**config.mk**
```make
export PLATFORM = ihp-sg13g2
export DESIGN_NAME = seq_divider
export DESIGN_NICKNAME = d
export VERILOG_FILES = /design/src/rtl/div_pkg.sv /design/src/rtl/div_step.sv /design/src/rtl/seq_divider.sv
export SDC_FILE = /design/constraint.sdc
export NUM_CORES = 1
export LEC_CHECK = 0
export BUFFER_PORTS_ARGS = -buffer_cell sg13g2_buf_4
export CAP_MARGIN = 20
export CORE_ASPECT_RATIO = 0.7
export CORE_MARGIN = 25
export CORE_UTILIZATION = 30
export CTS_CLUSTER_DIAMETER = 50
export DETAILED_ROUTE_END_ITERATION = 8
export GPL_TIMING_DRIVEN = 0
export MAX_ROUTING_LAYER = Metal4
export PLACE_DENSITY = 0.58
export SLEW_MARGIN = 5
export SYNTH_ARGS = -nofsm -noshare
export SYNTH_HDL_FRONTEND = slang
export SYNTH_SLANG_ARGS = --single-unit
```
**constraint.sdc**
```tcl
create_clock -name clk -period 1.2 [get_ports clk]
set_input_delay 0.06 -clock clk [delete_from_list [all_inputs] [get_ports clk]]
set_output_delay 0.06 -clock clk [all_outputs]
set_load 0.1 [all_outputs]
```
**src/rtl/div_pkg.sv**
```systemverilog
// Shared types and constants for the sequential restoring divider.
package div_pkg;

    typedef enum logic [1:0] {
        IDLE = 2'd0,
        RUN  = 2'd1,
        DONE = 2'd2
    } div_state_t;

    localparam int DEF_WIDTH = 4;

    // Wide enough for any practical WIDTH; users slice the low WIDTH bits.
    localparam logic [31:0] DIV0_QUOTIENT = '1;

endpackage : div_pkg

```
**src/rtl/div_step.sv**
```systemverilog
// One restoring-division step: shift in the next dividend bit, trial-subtract the divisor.
module div_step #(
    parameter int WIDTH = 4
) (
    input  logic [WIDTH-1:0] r_in,
    input  logic             q_msb,
    input  logic [WIDTH-1:0] divisor,
    output logic [WIDTH-1:0] r_out,
    output logic             q_bit
);

    logic [WIDTH:0] trial;
    logic [WIDTH:0] divisor_ext;

    // One extra bit so the shifted remainder can exceed any WIDTH-bit divisor.
    always_comb begin
        trial       = {r_in, q_msb};
        divisor_ext = {1'b0, divisor};
        q_bit       = (trial >= divisor_ext);
        r_out       = q_bit ? WIDTH'(trial - divisor_ext) : trial[WIDTH-1:0];
    end

endmodule : div_step

```
**src/rtl/seq_divider.sv**
```systemverilog
// Sequential unsigned restoring divider, one quotient bit per clock, start/busy/done handshake.
// state | meaning
// IDLE  | waiting for start; operands captured on the accepting edge
// RUN   | WIDTH shift/trial-subtract steps, counter counts down to 0
// DONE  | one-cycle done pulse, results valid
module seq_divider
    import div_pkg::*;
#(
    parameter int WIDTH = DEF_WIDTH
) (
    input  logic             clk,
    input  logic             rst_n,
    input  logic             start,
    input  logic [WIDTH-1:0] dividend,
    input  logic [WIDTH-1:0] divisor,
    output logic             busy,
    output logic             done,
    output logic [WIDTH-1:0] quotient,
    output logic [WIDTH-1:0] remainder,
    output logic             div_by_zero
);

    localparam int CNT_W = $clog2(WIDTH + 1);

    div_state_t       state_q, state_d;
    logic [CNT_W-1:0] cnt_q, cnt_d;
    logic [WIDTH-1:0] r_q, r_d;
    logic [WIDTH-1:0] q_q, q_d;
    logic [WIDTH-1:0] dvs_q, dvs_d;
    logic [WIDTH-1:0] quotient_q, quotient_d;
    logic [WIDTH-1:0] remainder_q, remainder_d;
    logic             div_by_zero_q, div_by_zero_d;

    logic [WIDTH-1:0] step_r;
    logic             step_bit;

    div_step #(.WIDTH(WIDTH)) u_step (
        .r_in    (r_q),
        .q_msb   (q_q[WIDTH-1]),
        .divisor (dvs_q),
        .r_out   (step_r),
        .q_bit   (step_bit)
    );

    always_comb begin
        state_d       = state_q;
        cnt_d         = cnt_q;
        r_d           = r_q;
        q_d           = q_q;
        dvs_d         = dvs_q;
        quotient_d    = quotient_q;
        remainder_d   = remainder_q;
        div_by_zero_d = div_by_zero_q;
        case (state_q)
            IDLE: begin
                if (start) begin
                    dvs_d = divisor;
                    if (divisor == '0) begin
                        quotient_d    = DIV0_QUOTIENT[WIDTH-1:0];
                        remainder_d   = dividend;
                        div_by_zero_d = 1'b1;
                        state_d       = DONE;
                    end else begin
                        div_by_zero_d = 1'b0;
                        cnt_d         = CNT_W'(WIDTH);
                        r_d           = '0;
                        q_d           = dividend;
                        state_d       = RUN;
                    end
                end
            end
            RUN: begin
                r_d   = step_r;
                q_d   = {q_q[WIDTH-2:0], step_bit};
                cnt_d = cnt_q - CNT_W'(1);
                // Last step: publish the freshly computed bits, not the stale shift register.
                if (cnt_q == CNT_W'(1)) begin
                    quotient_d  = {q_q[WIDTH-2:0], step_bit};
                    remainder_d = step_r;
                    state_d     = DONE;
                end
            end
            DONE: begin
                state_d = IDLE;
            end
            default: begin
                state_d = IDLE;
            end
        endcase
    end

    always_ff @(posedge clk or negedge rst_n) begin
        if (!rst_n) begin
            state_q       <= IDLE;
            cnt_q         <= '0;
            r_q           <= '0;
            q_q           <= '0;
            dvs_q         <= '0;
            quotient_q    <= '0;
            remainder_q   <= '0;
            div_by_zero_q <= 1'b0;
        end else begin
            state_q       <= state_d;
            cnt_q         <= cnt_d;
            r_q           <= r_d;
            q_q           <= q_d;
            dvs_q         <= dvs_d;
            quotient_q    <= quotient_d;
            remainder_q   <= remainder_d;
            div_by_zero_q <= div_by_zero_d;
        end
    end

    assign busy        = (state_q == RUN);
    assign done        = (state_q == DONE);
    assign quotient    = quotient_q;
    assign remainder   = remainder_q;
    assign div_by_zero = div_by_zero_q;

endmodule : seq_divider

```
Word level (Yosys, flattened, before mapping)
Index checks and enable logic that the tools add are counted.
W data, S select, Z words.

storage, ports and cells
  flip-flop bits (word level) = 26
  output and inout port bits = 11
  word-level logic and storage cells = 48
  bits of input ports = 11

operators by class
  reductions and logical operators = 7
  order comparisons = 1
  muxes and demuxes = 23
  equal/unequal tests = 7
  add/subtract/negate cells = 2

operators with widths
  kind                   number
  $mux W4                11
  $pmux W4 S2            4
  $mux W2                3
  $mux W3                2
  $ne A2 B2 Y1 const B   3
  $pmux W3 S2            1
  $ge A5 B4 Y1           1
  $logic_not A4 Y1       1
  $pmux W2 S2            1
  $reduce_and A2 Y1      2
  $reduce_and A4 Y1      1
  $sub A4 B4 Y4          1
  $eq A3 B1 Y1 const B   1
  $reduce_and A3 Y1      1
  $sub A3 B1 Y3 const B  1
  $eq A2 B1 Y1 const B   1
  $eq A2 B2 Y1 const B   1
  $logic_not A2 Y1       1
  $ne A2 B1 Y1 const B   1
  $reduce_bool A2 Y1     1
  $mux W1                1

Longest topological paths before layout
Gate-level depths: netlist of the first run.

  word-level depth = 4
  depth in mapped cells = 6

Cells and area by module
From an unflattened synthesis of the first run, not the netlist that was laid out.

second synthesis, totals
  cells, all modules = 134
  area, all modules = 2,454.7 sq um

by module, submodules not included
  module       cells an instance  area each (sq um)  times used  seq. area each (sq um)
  seq_divider  98                 2,091.9            1           1,273.7
  div_step     36                 362.8              1           0.0

Worst setup path before layout of the first run
Ideal clock, no wire load.

  path kind = register to register
  from = register state_q[0]
  to = register r_q[3]
  arrival = 1.052 ns
  library setup time = 0.123 ns
  period minus slack after synthesis = 1.175 ns
  setup slack = 0.025 ns
  buffers on the path = 1
  cell stages (with the launch flop) = 7
  required time = 1.077 ns
  cells stage by stage = dfrbpq_1 > nand2b_2 > inv_1 > buf_1 > nand2_1 > a21o_1 > nand3_1

between the ends
  word-level cells in the longest chain between the ends = 3
  elaborated cells between the ends (all ways) = 7

ends and longest elaborated chain
  what                          line                text
  start: declaration            seq_divider.sv:25   div_state_t state_q, state_d;
  start signal: assignment      seq_divider.sv:103  state_q <= state_d;
  $eq A2 B1 Y1 (*)              --
  net busy                      seq_divider.sv:16   output logic busy,
  $reduce_bool A2 Y1 (no line)  --
  $reduce_and A3 Y1 (no line)   --
  end signal: assignment        seq_divider.sv:105  r_q <= r_d;
  end: declaration              seq_divider.sv:27   logic [WIDTH-1:0] r_q, r_d;

The timed path passes the listed nets; every way through them passes the cells marked *.
A chain may end at the register's enable or synchronous reset.

Worst setup path after layout of the first run
  from = register state_q[1]
  to = register remainder_q[2] (netlist: remainder[2])

between the ends
  word-level cells in the longest chain between the ends = 3
  elaborated cells between the ends (all ways) = 8

ends and longest elaborated chain
  what                                              line                text
  $eq A2 B1 Y1 or $logic_not A2 Y1 (tied branches)  seq_divider.sv:54   case (state_q)
  $ne A2 B1 Y1 (no line) (tied with other cells)    --
  $reduce_and A4 Y1 (no line)                       --
  end signal: assignment                            seq_divider.sv:109  remainder_q <= remainder_d;
  end: declaration                                  seq_divider.sv:31   logic [WIDTH-1:0] remainder_q, remainder_d;

Parallel ways exist; a longest one is shown, timed or not.

==> results_dict.tcl, run 1 <==
set metrics [dict create \
    start_util 0.3220 \
    clock.fmax_ghz 0.8369 \
    cp_cell_sequence "nand2b_2 > nor4_2 > nor2_2 > buf_4 > buf_4 > a221oi_1 > nand3_1" \
    core_um2 7826 \
    drv_slew 0 \
    grt_usage 0.04989 \
    combPwrFrac 0.473 \
    area_growth_pct 24.19 \
    grt_pass1_vias 1315 \
    nets 212 \
    gr-total-overflow 0 \
    p_leak_nw 311.9 \
    drv_cap 0 \
    cts_root_buf "buf_4" \
    postLayoutCellArea_um2 3130 \
    slew_headroom 0.9008 \
    clk_latency_ns 0.20 \
    power_density_nw_per_um2 1388 \
    synth_flop_cell "dfrbpq_1" \
    post-route-period-util 0.9957 \
    yosysMostFrequentCell "dfrbpq_1" \
    synth_fp_nets 162 \
    antenna_found_initial 0 \
    syn_avg_cell_area_um2 16.69 \
    crit_type "flip-flop to flip-flop" \
    seqPwrFrac 0.446 \
    io_buffers 21 \
    worst_pin_slew_ns 0.2488 \
    critPathLaunchType "flip-flop" \
    antennaDiodeCount 0 \
    final-seq-area_um2 1283 \
    p_clk_frac 0.082 \
    die_h_um 126.7 \
    ios 22 \
    ys_ff_latch 26 \
    cts.sinks 26 \
    grt_use_metal4 0 \
    outcome "finished, final reports clean" \
    switchingPower_mw 1.658 \
    intPower_mw 2.686 \
    ir_drop_v 0.02450 \
    ys.warnings.count 1 \
    swShare 0.3817 \
    cts_made_buffers 5 \
    setup_viol 0 \
    tritoncts "built" \
    rows 19 \
    yosysSeqAreaShare 0.5054 \
    fillers 486 \
    synth_area_um2 2520 \
    ctsLongestPathBuffers 2 \
    vias 1262 \
    grt_max_degree 9 \
    ys_top_cells_by_count "dfrbpq_1, nand2_1, o21ai_1, inv_1" \
    max_stage_delay_ns 0.20 \
    rsz0062_at_grt "true" \
    nWellTaps 0 \
    crit_family "simple AND/OR/NAND/NOR gates" \
    crit_required_ns 1.27 \
    cts_hold_buf 0 \
    clock_tree.htree_level_count 2 \
    routed_wl_um 5422 \
    power.total_mw 4.345 \
    drv_fanout 0 \
    grt_use_metal2 0.07562 \
    grt_use_metal3 0.06811 \
    crit_top_cell "buf_4" \
    routedWlPerCell_um 26.98 \
    place_congestion 0.5898 \
    grt_pass1_wl_um 8150 \
    hpwl_um 4118 \
    crit_path_end_kind "flip-flop" \
    fin_skew_ns 0.004541 \
    synthTopCellsByArea "dfrbpq_1, mux2_1, o21ai_1" \
    drtIter0Drc 58 \
    critPathArrivalTime_ns 1.27 \
    dpl_cell_area_um2 2890 \
    drtPass1Iterations 4 \
    multi_input_area_um2 1150 \
    slowest_stage "dfrbpq_1" \
    ant_nets 0 \
    synth.distinct_cells 29 \
    cp_max_fo 8 \
    crit_buf_inv 2 \
    clkTransAtPathRegs_ns 0.05 \
    gr-max-usage-layer "Metal2" \
    min_path_type "input port to flip-flop" \
    drc 0 \
    layout-drive-gt1-share 0.2289 \
    dieArea_um2 20210 \
    synth_cells 151 \
    viasPerCell 6.279 \
    die_w_um 159.6 \
    synth_top_area_share 0.5054 \
    hold_violations 0 \
    yosysTopAreaCell "dfrbpq_1" \
    post-route-min-period_ns 1.195 \
]
==> worst reg2reg max path: stages (launching register included) <==
cell,delay [ns]
dfrbpq_1,0.20
nand2b_2,0.13
nor4_2,0.19
nor2_2,0.09
buf_4,0.09
buf_4,0.09
a221oi_1,0.16
nand3_1,0.11
==> cell usage in the layout (no fill, tap or decap), drive strengths merged <==
| cell | Yosys | routed |
|---|---|---|
| nand3 | 7 | 7 |
| a21oi | 6 | 6 |
| or2 | 1 | 1 |
| xor2 | 1 | 1 |
| nor3 | 4 | 4 |
| and4 | 1 | 1 |
| xnor2 | 2 | 2 |
| dfrbpq | 26 | 26 |
| mux2 | 10 | 10 |
| or3 | 2 | 2 |
| nand2 | 17 | 17 |
| nor2 | 11 | 11 |
| nand2b | 5 | 5 |
| nor2b | 6 | 6 |
| a22oi | 2 | 2 |
| and2 | 3 | 3 |
| inv | 13 | 15 |
| or4 | 3 | 3 |
| nand4 | 4 | 4 |
| nand3b | 1 | 1 |
| a21o | 2 | 2 |
| o21ai | 15 | 15 |
| a221oi | 3 | 3 |
| buf | 4 | 52 |
| nor4 | 2 | 2 |
==> timing repair <==
| item | in CTS | in global routing |
|---|---|---|
| pin swaps | 4 | 9 |
| gates resized for setup | 11 | 8 |
| setup buffers | 3 | 10 |
| endpoints found under the setup margin | 10 | 9 |
| cloned | 0 | 0 |
==> path summary, 6_finish.rpt <==
| check | end | start | depth (start not counted) | slack [ns] |
|---|---|---|---|---|
| max in group asynchronous | q_q[2] | rst_n | 3 | 0.74 |
| worst max-delay path | remainder[2] | state_q[1] | 7 | 0.005 |
| min in group asynchronous | remainder[2] | rst_n | 3 | 0.33 |
| worst min-delay path | dvs_q[0] | divisor[0] | 3 | 0.04 |
| worst min register to register | quotient[3] | quotient[3] | 2 | 0.30 |
| worst max register to register | remainder[2] | state_q[1] | 7 | 0.005 |
==> registers in the layout, indices dropped and copies added (netlist names) <==
signal,count
r_q,4
q_q,4
quotient,4
dvs_q,4
cnt_q,3
remainder,4
state_q,2
div_by_zero,1
==> cell families (layout without fill, tap and decap cells) <==
family | after synthesis | after routing | share of synthesized area
AND/OR/NAND/NOR | 67 | 67 | 0.2505
AO/OA/AOI/OAI | 28 | 28 | 0.1116
flip-flops | 26 | 26 | 0.5054
buffers and inverters | 17 | 67 | 0.04320
multiplexers | 10 | 10 | 0.07200
XOR/XNOR | 3 | 3 | 0.01728
==> through the flow <==
stage               setup TNS (ns)  utilization  hold WS, ns  setup slack (ns)  std cells
detailed placement          -1.340       0.3693       0.2322           -0.2991        181
global route               -0.1101       0.4000      0.02830          -0.06731        201
global placement           -0.6338       0.3610       0.2337           -0.1634        172
floorplan                        0            -       0.1556           0.02516        151
CTS                              0       0.3863      0.03137         0.0007339        191
finish                           0       0.4000      0.03792          0.005167        201
==> power by group through the flow <==
| stage | Clock (mW) | Sequential [mW] | Combinational [mW] |
|---|---|---|---|
| global route | 0.390 | 1.97 | 2.21 |
| finish | 0.355 | 1.94 | 2.05 |
| detailed placement | 0 | 1.94 | 1.84 |
| global placement | 0 | 1.92 | 1.77 |
| CTS | 0.364 | 1.93 | 1.91 |
| floorplan | 0 | 2.25 | 0.986 |
==> layout make-up <==
class	instances	share of cell area
Sequential cell	26	0.4099
Inverter	13	0.02319
Timing Repair Buffer	43	0.1606
Buffer	4	0.01217
Clock buffer	5	0.02319
Clock inverter	2	0.003478
Multi-Input combinational cell	108	0.3675
==> routing by layer <==
layer	wire, um	vias to the layer above
Metal4	78	0
Metal1	-	644
Metal2	2576	603
Metal3	2767	15
Metal5	0	-
Power figures use the tool's default switching activity.
==> run 2: changes to the inputs <==
--- a/config.mk
+++ b/config.mk
@@ -7,6 +7,8 @@
 export LEC_CHECK = 0
 export BUFFER_PORTS_ARGS = -buffer_cell sg13g2_buf_4
 export CAP_MARGIN = 20
+export CELL_PAD_IN_SITES_DETAIL_PLACEMENT = 1
+export CELL_PAD_IN_SITES_GLOBAL_PLACEMENT = 1
 export CORE_ASPECT_RATIO = 0.7
 export CORE_MARGIN = 25
 export CORE_UTILIZATION = 30
@@ -14,7 +16,7 @@
 export DETAILED_ROUTE_END_ITERATION = 8
 export GPL_TIMING_DRIVEN = 0
 export MAX_ROUTING_LAYER = Metal4
-export PLACE_DENSITY = 0.58
+export PLACE_DENSITY = 0.67
 export SLEW_MARGIN = 5
 export SYNTH_ARGS = -nofsm -noshare
 export SYNTH_HDL_FRONTEND = slang
==> run 2 against run 1 <==
Effect of this change: sequential power hardly changed; count of clock-buffer cells in the layout stayed put; first-iteration DRC count grew 6.9%; the flow now finishes with violations (negative setup slack); total power grew 2.5%; highest routed layer unchanged; critical path type unchanged.
==> results_dict.tcl, run 2 (synthesis gave the netlist of run 1 again) <==
set metrics [dict create \
    metal3WireLength_um 2938 \
    layout-drive-gt1-share 0.2293 \
    cts.sinks 26 \
    crit_path_end_kind "flip-flop" \
    p_leak_nw 291.0 \
    clk_latency_ns 0.20 \
    violations "negative setup slack" \
    die_w_um 159.6 \
    post-route-min-period_ns 1.215 \
    antenna_found_initial 0 \
    hold_violations 0 \
    post-route-period-util 1.012 \
    clock.fmax_ghz 0.8231 \
    drv_cap 0 \
    post-route-util 0.4051 \
    worst_slack_ns -0.01489 \
    clock_tree.htree_level_count 2 \
    antennaDiodeCount 0 \
    critPathLaunchType "flip-flop" \
    clkTransAtPathRegs_ns 0.06 \
    mostFrequentLayoutCells "buf_4, buf_1, dfrbpq_1, nand2_1" \
    area_growth_pct 25.77 \
    core_um2 7826 \
    routed_wl_um 6119 \
    start_util 0.3220 \
    ios 22 \
    io_buffers 21 \
    routedWlPerCell_um 29.85 \
    cts_made_buffers 5 \
    rows 19 \
    drv_slew 0 \
    drtIter0Drc 62 \
    place_congestion 0.6075 \
    grt_usage 0.05763 \
    grt_pass1_vias 1376 \
    min_path_type "input port to flip-flop" \
    wl_metal2_um 3094 \
    critPathArrivalTime_ns 1.29 \
    outcome "finished, violations left" \
    grt_max_degree 9 \
    tritoncts "built" \
    grt_pass1_wl_um 9396 \
    ir_drop_v 0.01734 \
    ant_nets 0 \
    dieArea_um2 20210 \
    slew_headroom 0.8925 \
    hpwl_um 4714 \
    nWellTaps 0 \
    wl_metal4_um 87 \
    viasPerCell 6.298 \
    cp_max_fo 3 \
    holdWs_ns 0.03853 \
    drtPass1Iterations 4 \
    die_h_um 126.7 \
    worst_pin_slew_ns 0.2696 \
    final_common_cell "buf_4" \
    drc 0 \
    cts_root_buf "buf_4" \
    rsz0062_at_grt "true" \
    crit_type "flip-flop to flip-flop" \
    nets 216 \
    ctsLongestPathBuffers 2 \
    finalNonFillerCells 205 \
    crit_required_ns 1.28 \
    dp.cells 181 \
    power_density_nw_per_um2 1405 \
    setup_viol 5 \
    drv_fanout 0 \
    fin_skew_ns 0.008950 \
    vias 1291 \
    gr-total-overflow 0 \
    setup_tns_ns -0.05609 \
]
## run 2: cell count changes in the layout (fill, tap and decap cells not counted)
cell   delta
buf_1     +2
buf_2     +2
buf_4     -1
buf_8     +1
inv_1     +1
inv_2     -1
## run 2: path summary, 6_finish.rpt
kind	slack, ns	to	cells after the start	startpoint
max	-0.01	r_q[0]	8	dvs_q[1]
min	0.04	dvs_q[0]	3	divisor[0]
max reg2reg	-0.01	r_q[0]	8	dvs_q[1]
min reg2reg	0.29	quotient[2]	2	quotient[2]
max in group asynchronous	0.70	quotient[2]	3	rst_n
min in group asynchronous	0.34	r_q[2]	3	rst_n
## run 2: where the power goes
part           total, mW  switching (mW)  internal, mW
logic               2.15            1.30         0.850
registers           1.94           0.223          1.72
clock network      0.361           0.201         0.160
total               4.45            1.72          2.73
## run 2: critical path: stages, from the launching register on
cell      delay, ns
dfrbpq_2       0.21
buf_1          0.09
nor2b_1        0.09
a221oi_1       0.15
buf_1          0.16
o21ai_1        0.07
buf_2          0.10
xnor2_1        0.13
o21ai_1        0.10
## run 2: layout make-up
cell class | instances | area, um2
multi-input cells | 108 | 1150
clock inverters | 2 | 10.89
inverters | 13 | 70.76
plain buffers | 4 | 38.10
repair buffers | 47 | 544.3
flip-flops and latches | 26 | 1283
clock buffers | 5 | 72.58
fillers | 553 | 4656
## run 2: timing repair
item / CTS / global route
endpoints found under the setup margin: 14 / 13
setup buffers: 7 / 10
gates resized for setup: 13 / 6
pin swaps: 8 / 6
hold buffers: 0 / 0
## run 2: stage by stage
step / instance area (um2) / total power, mW / worst slack, ns
finish: 3170 / 4.454 / -0.01489
CTS: 3072 / 4.335 / -0.009341
detailed placement: 2890 / 3.826 / -0.3454
global placement: 2825 / 3.710 / -0.1306
global route: 3170 / 4.708 / -0.1052
floorplan: 2520 / 3.240 / 0.02516
## run 2: layer usage
layer / share of wire / global-route usage / vias to the layer above
Metal3: 0.48 / 0.07356 / 18
Metal5: 0 / - / -
Metal1: - / - / 656
Metal4: 0.014 / 0 / 0
Metal2: 0.51 / 0.09413 / 617
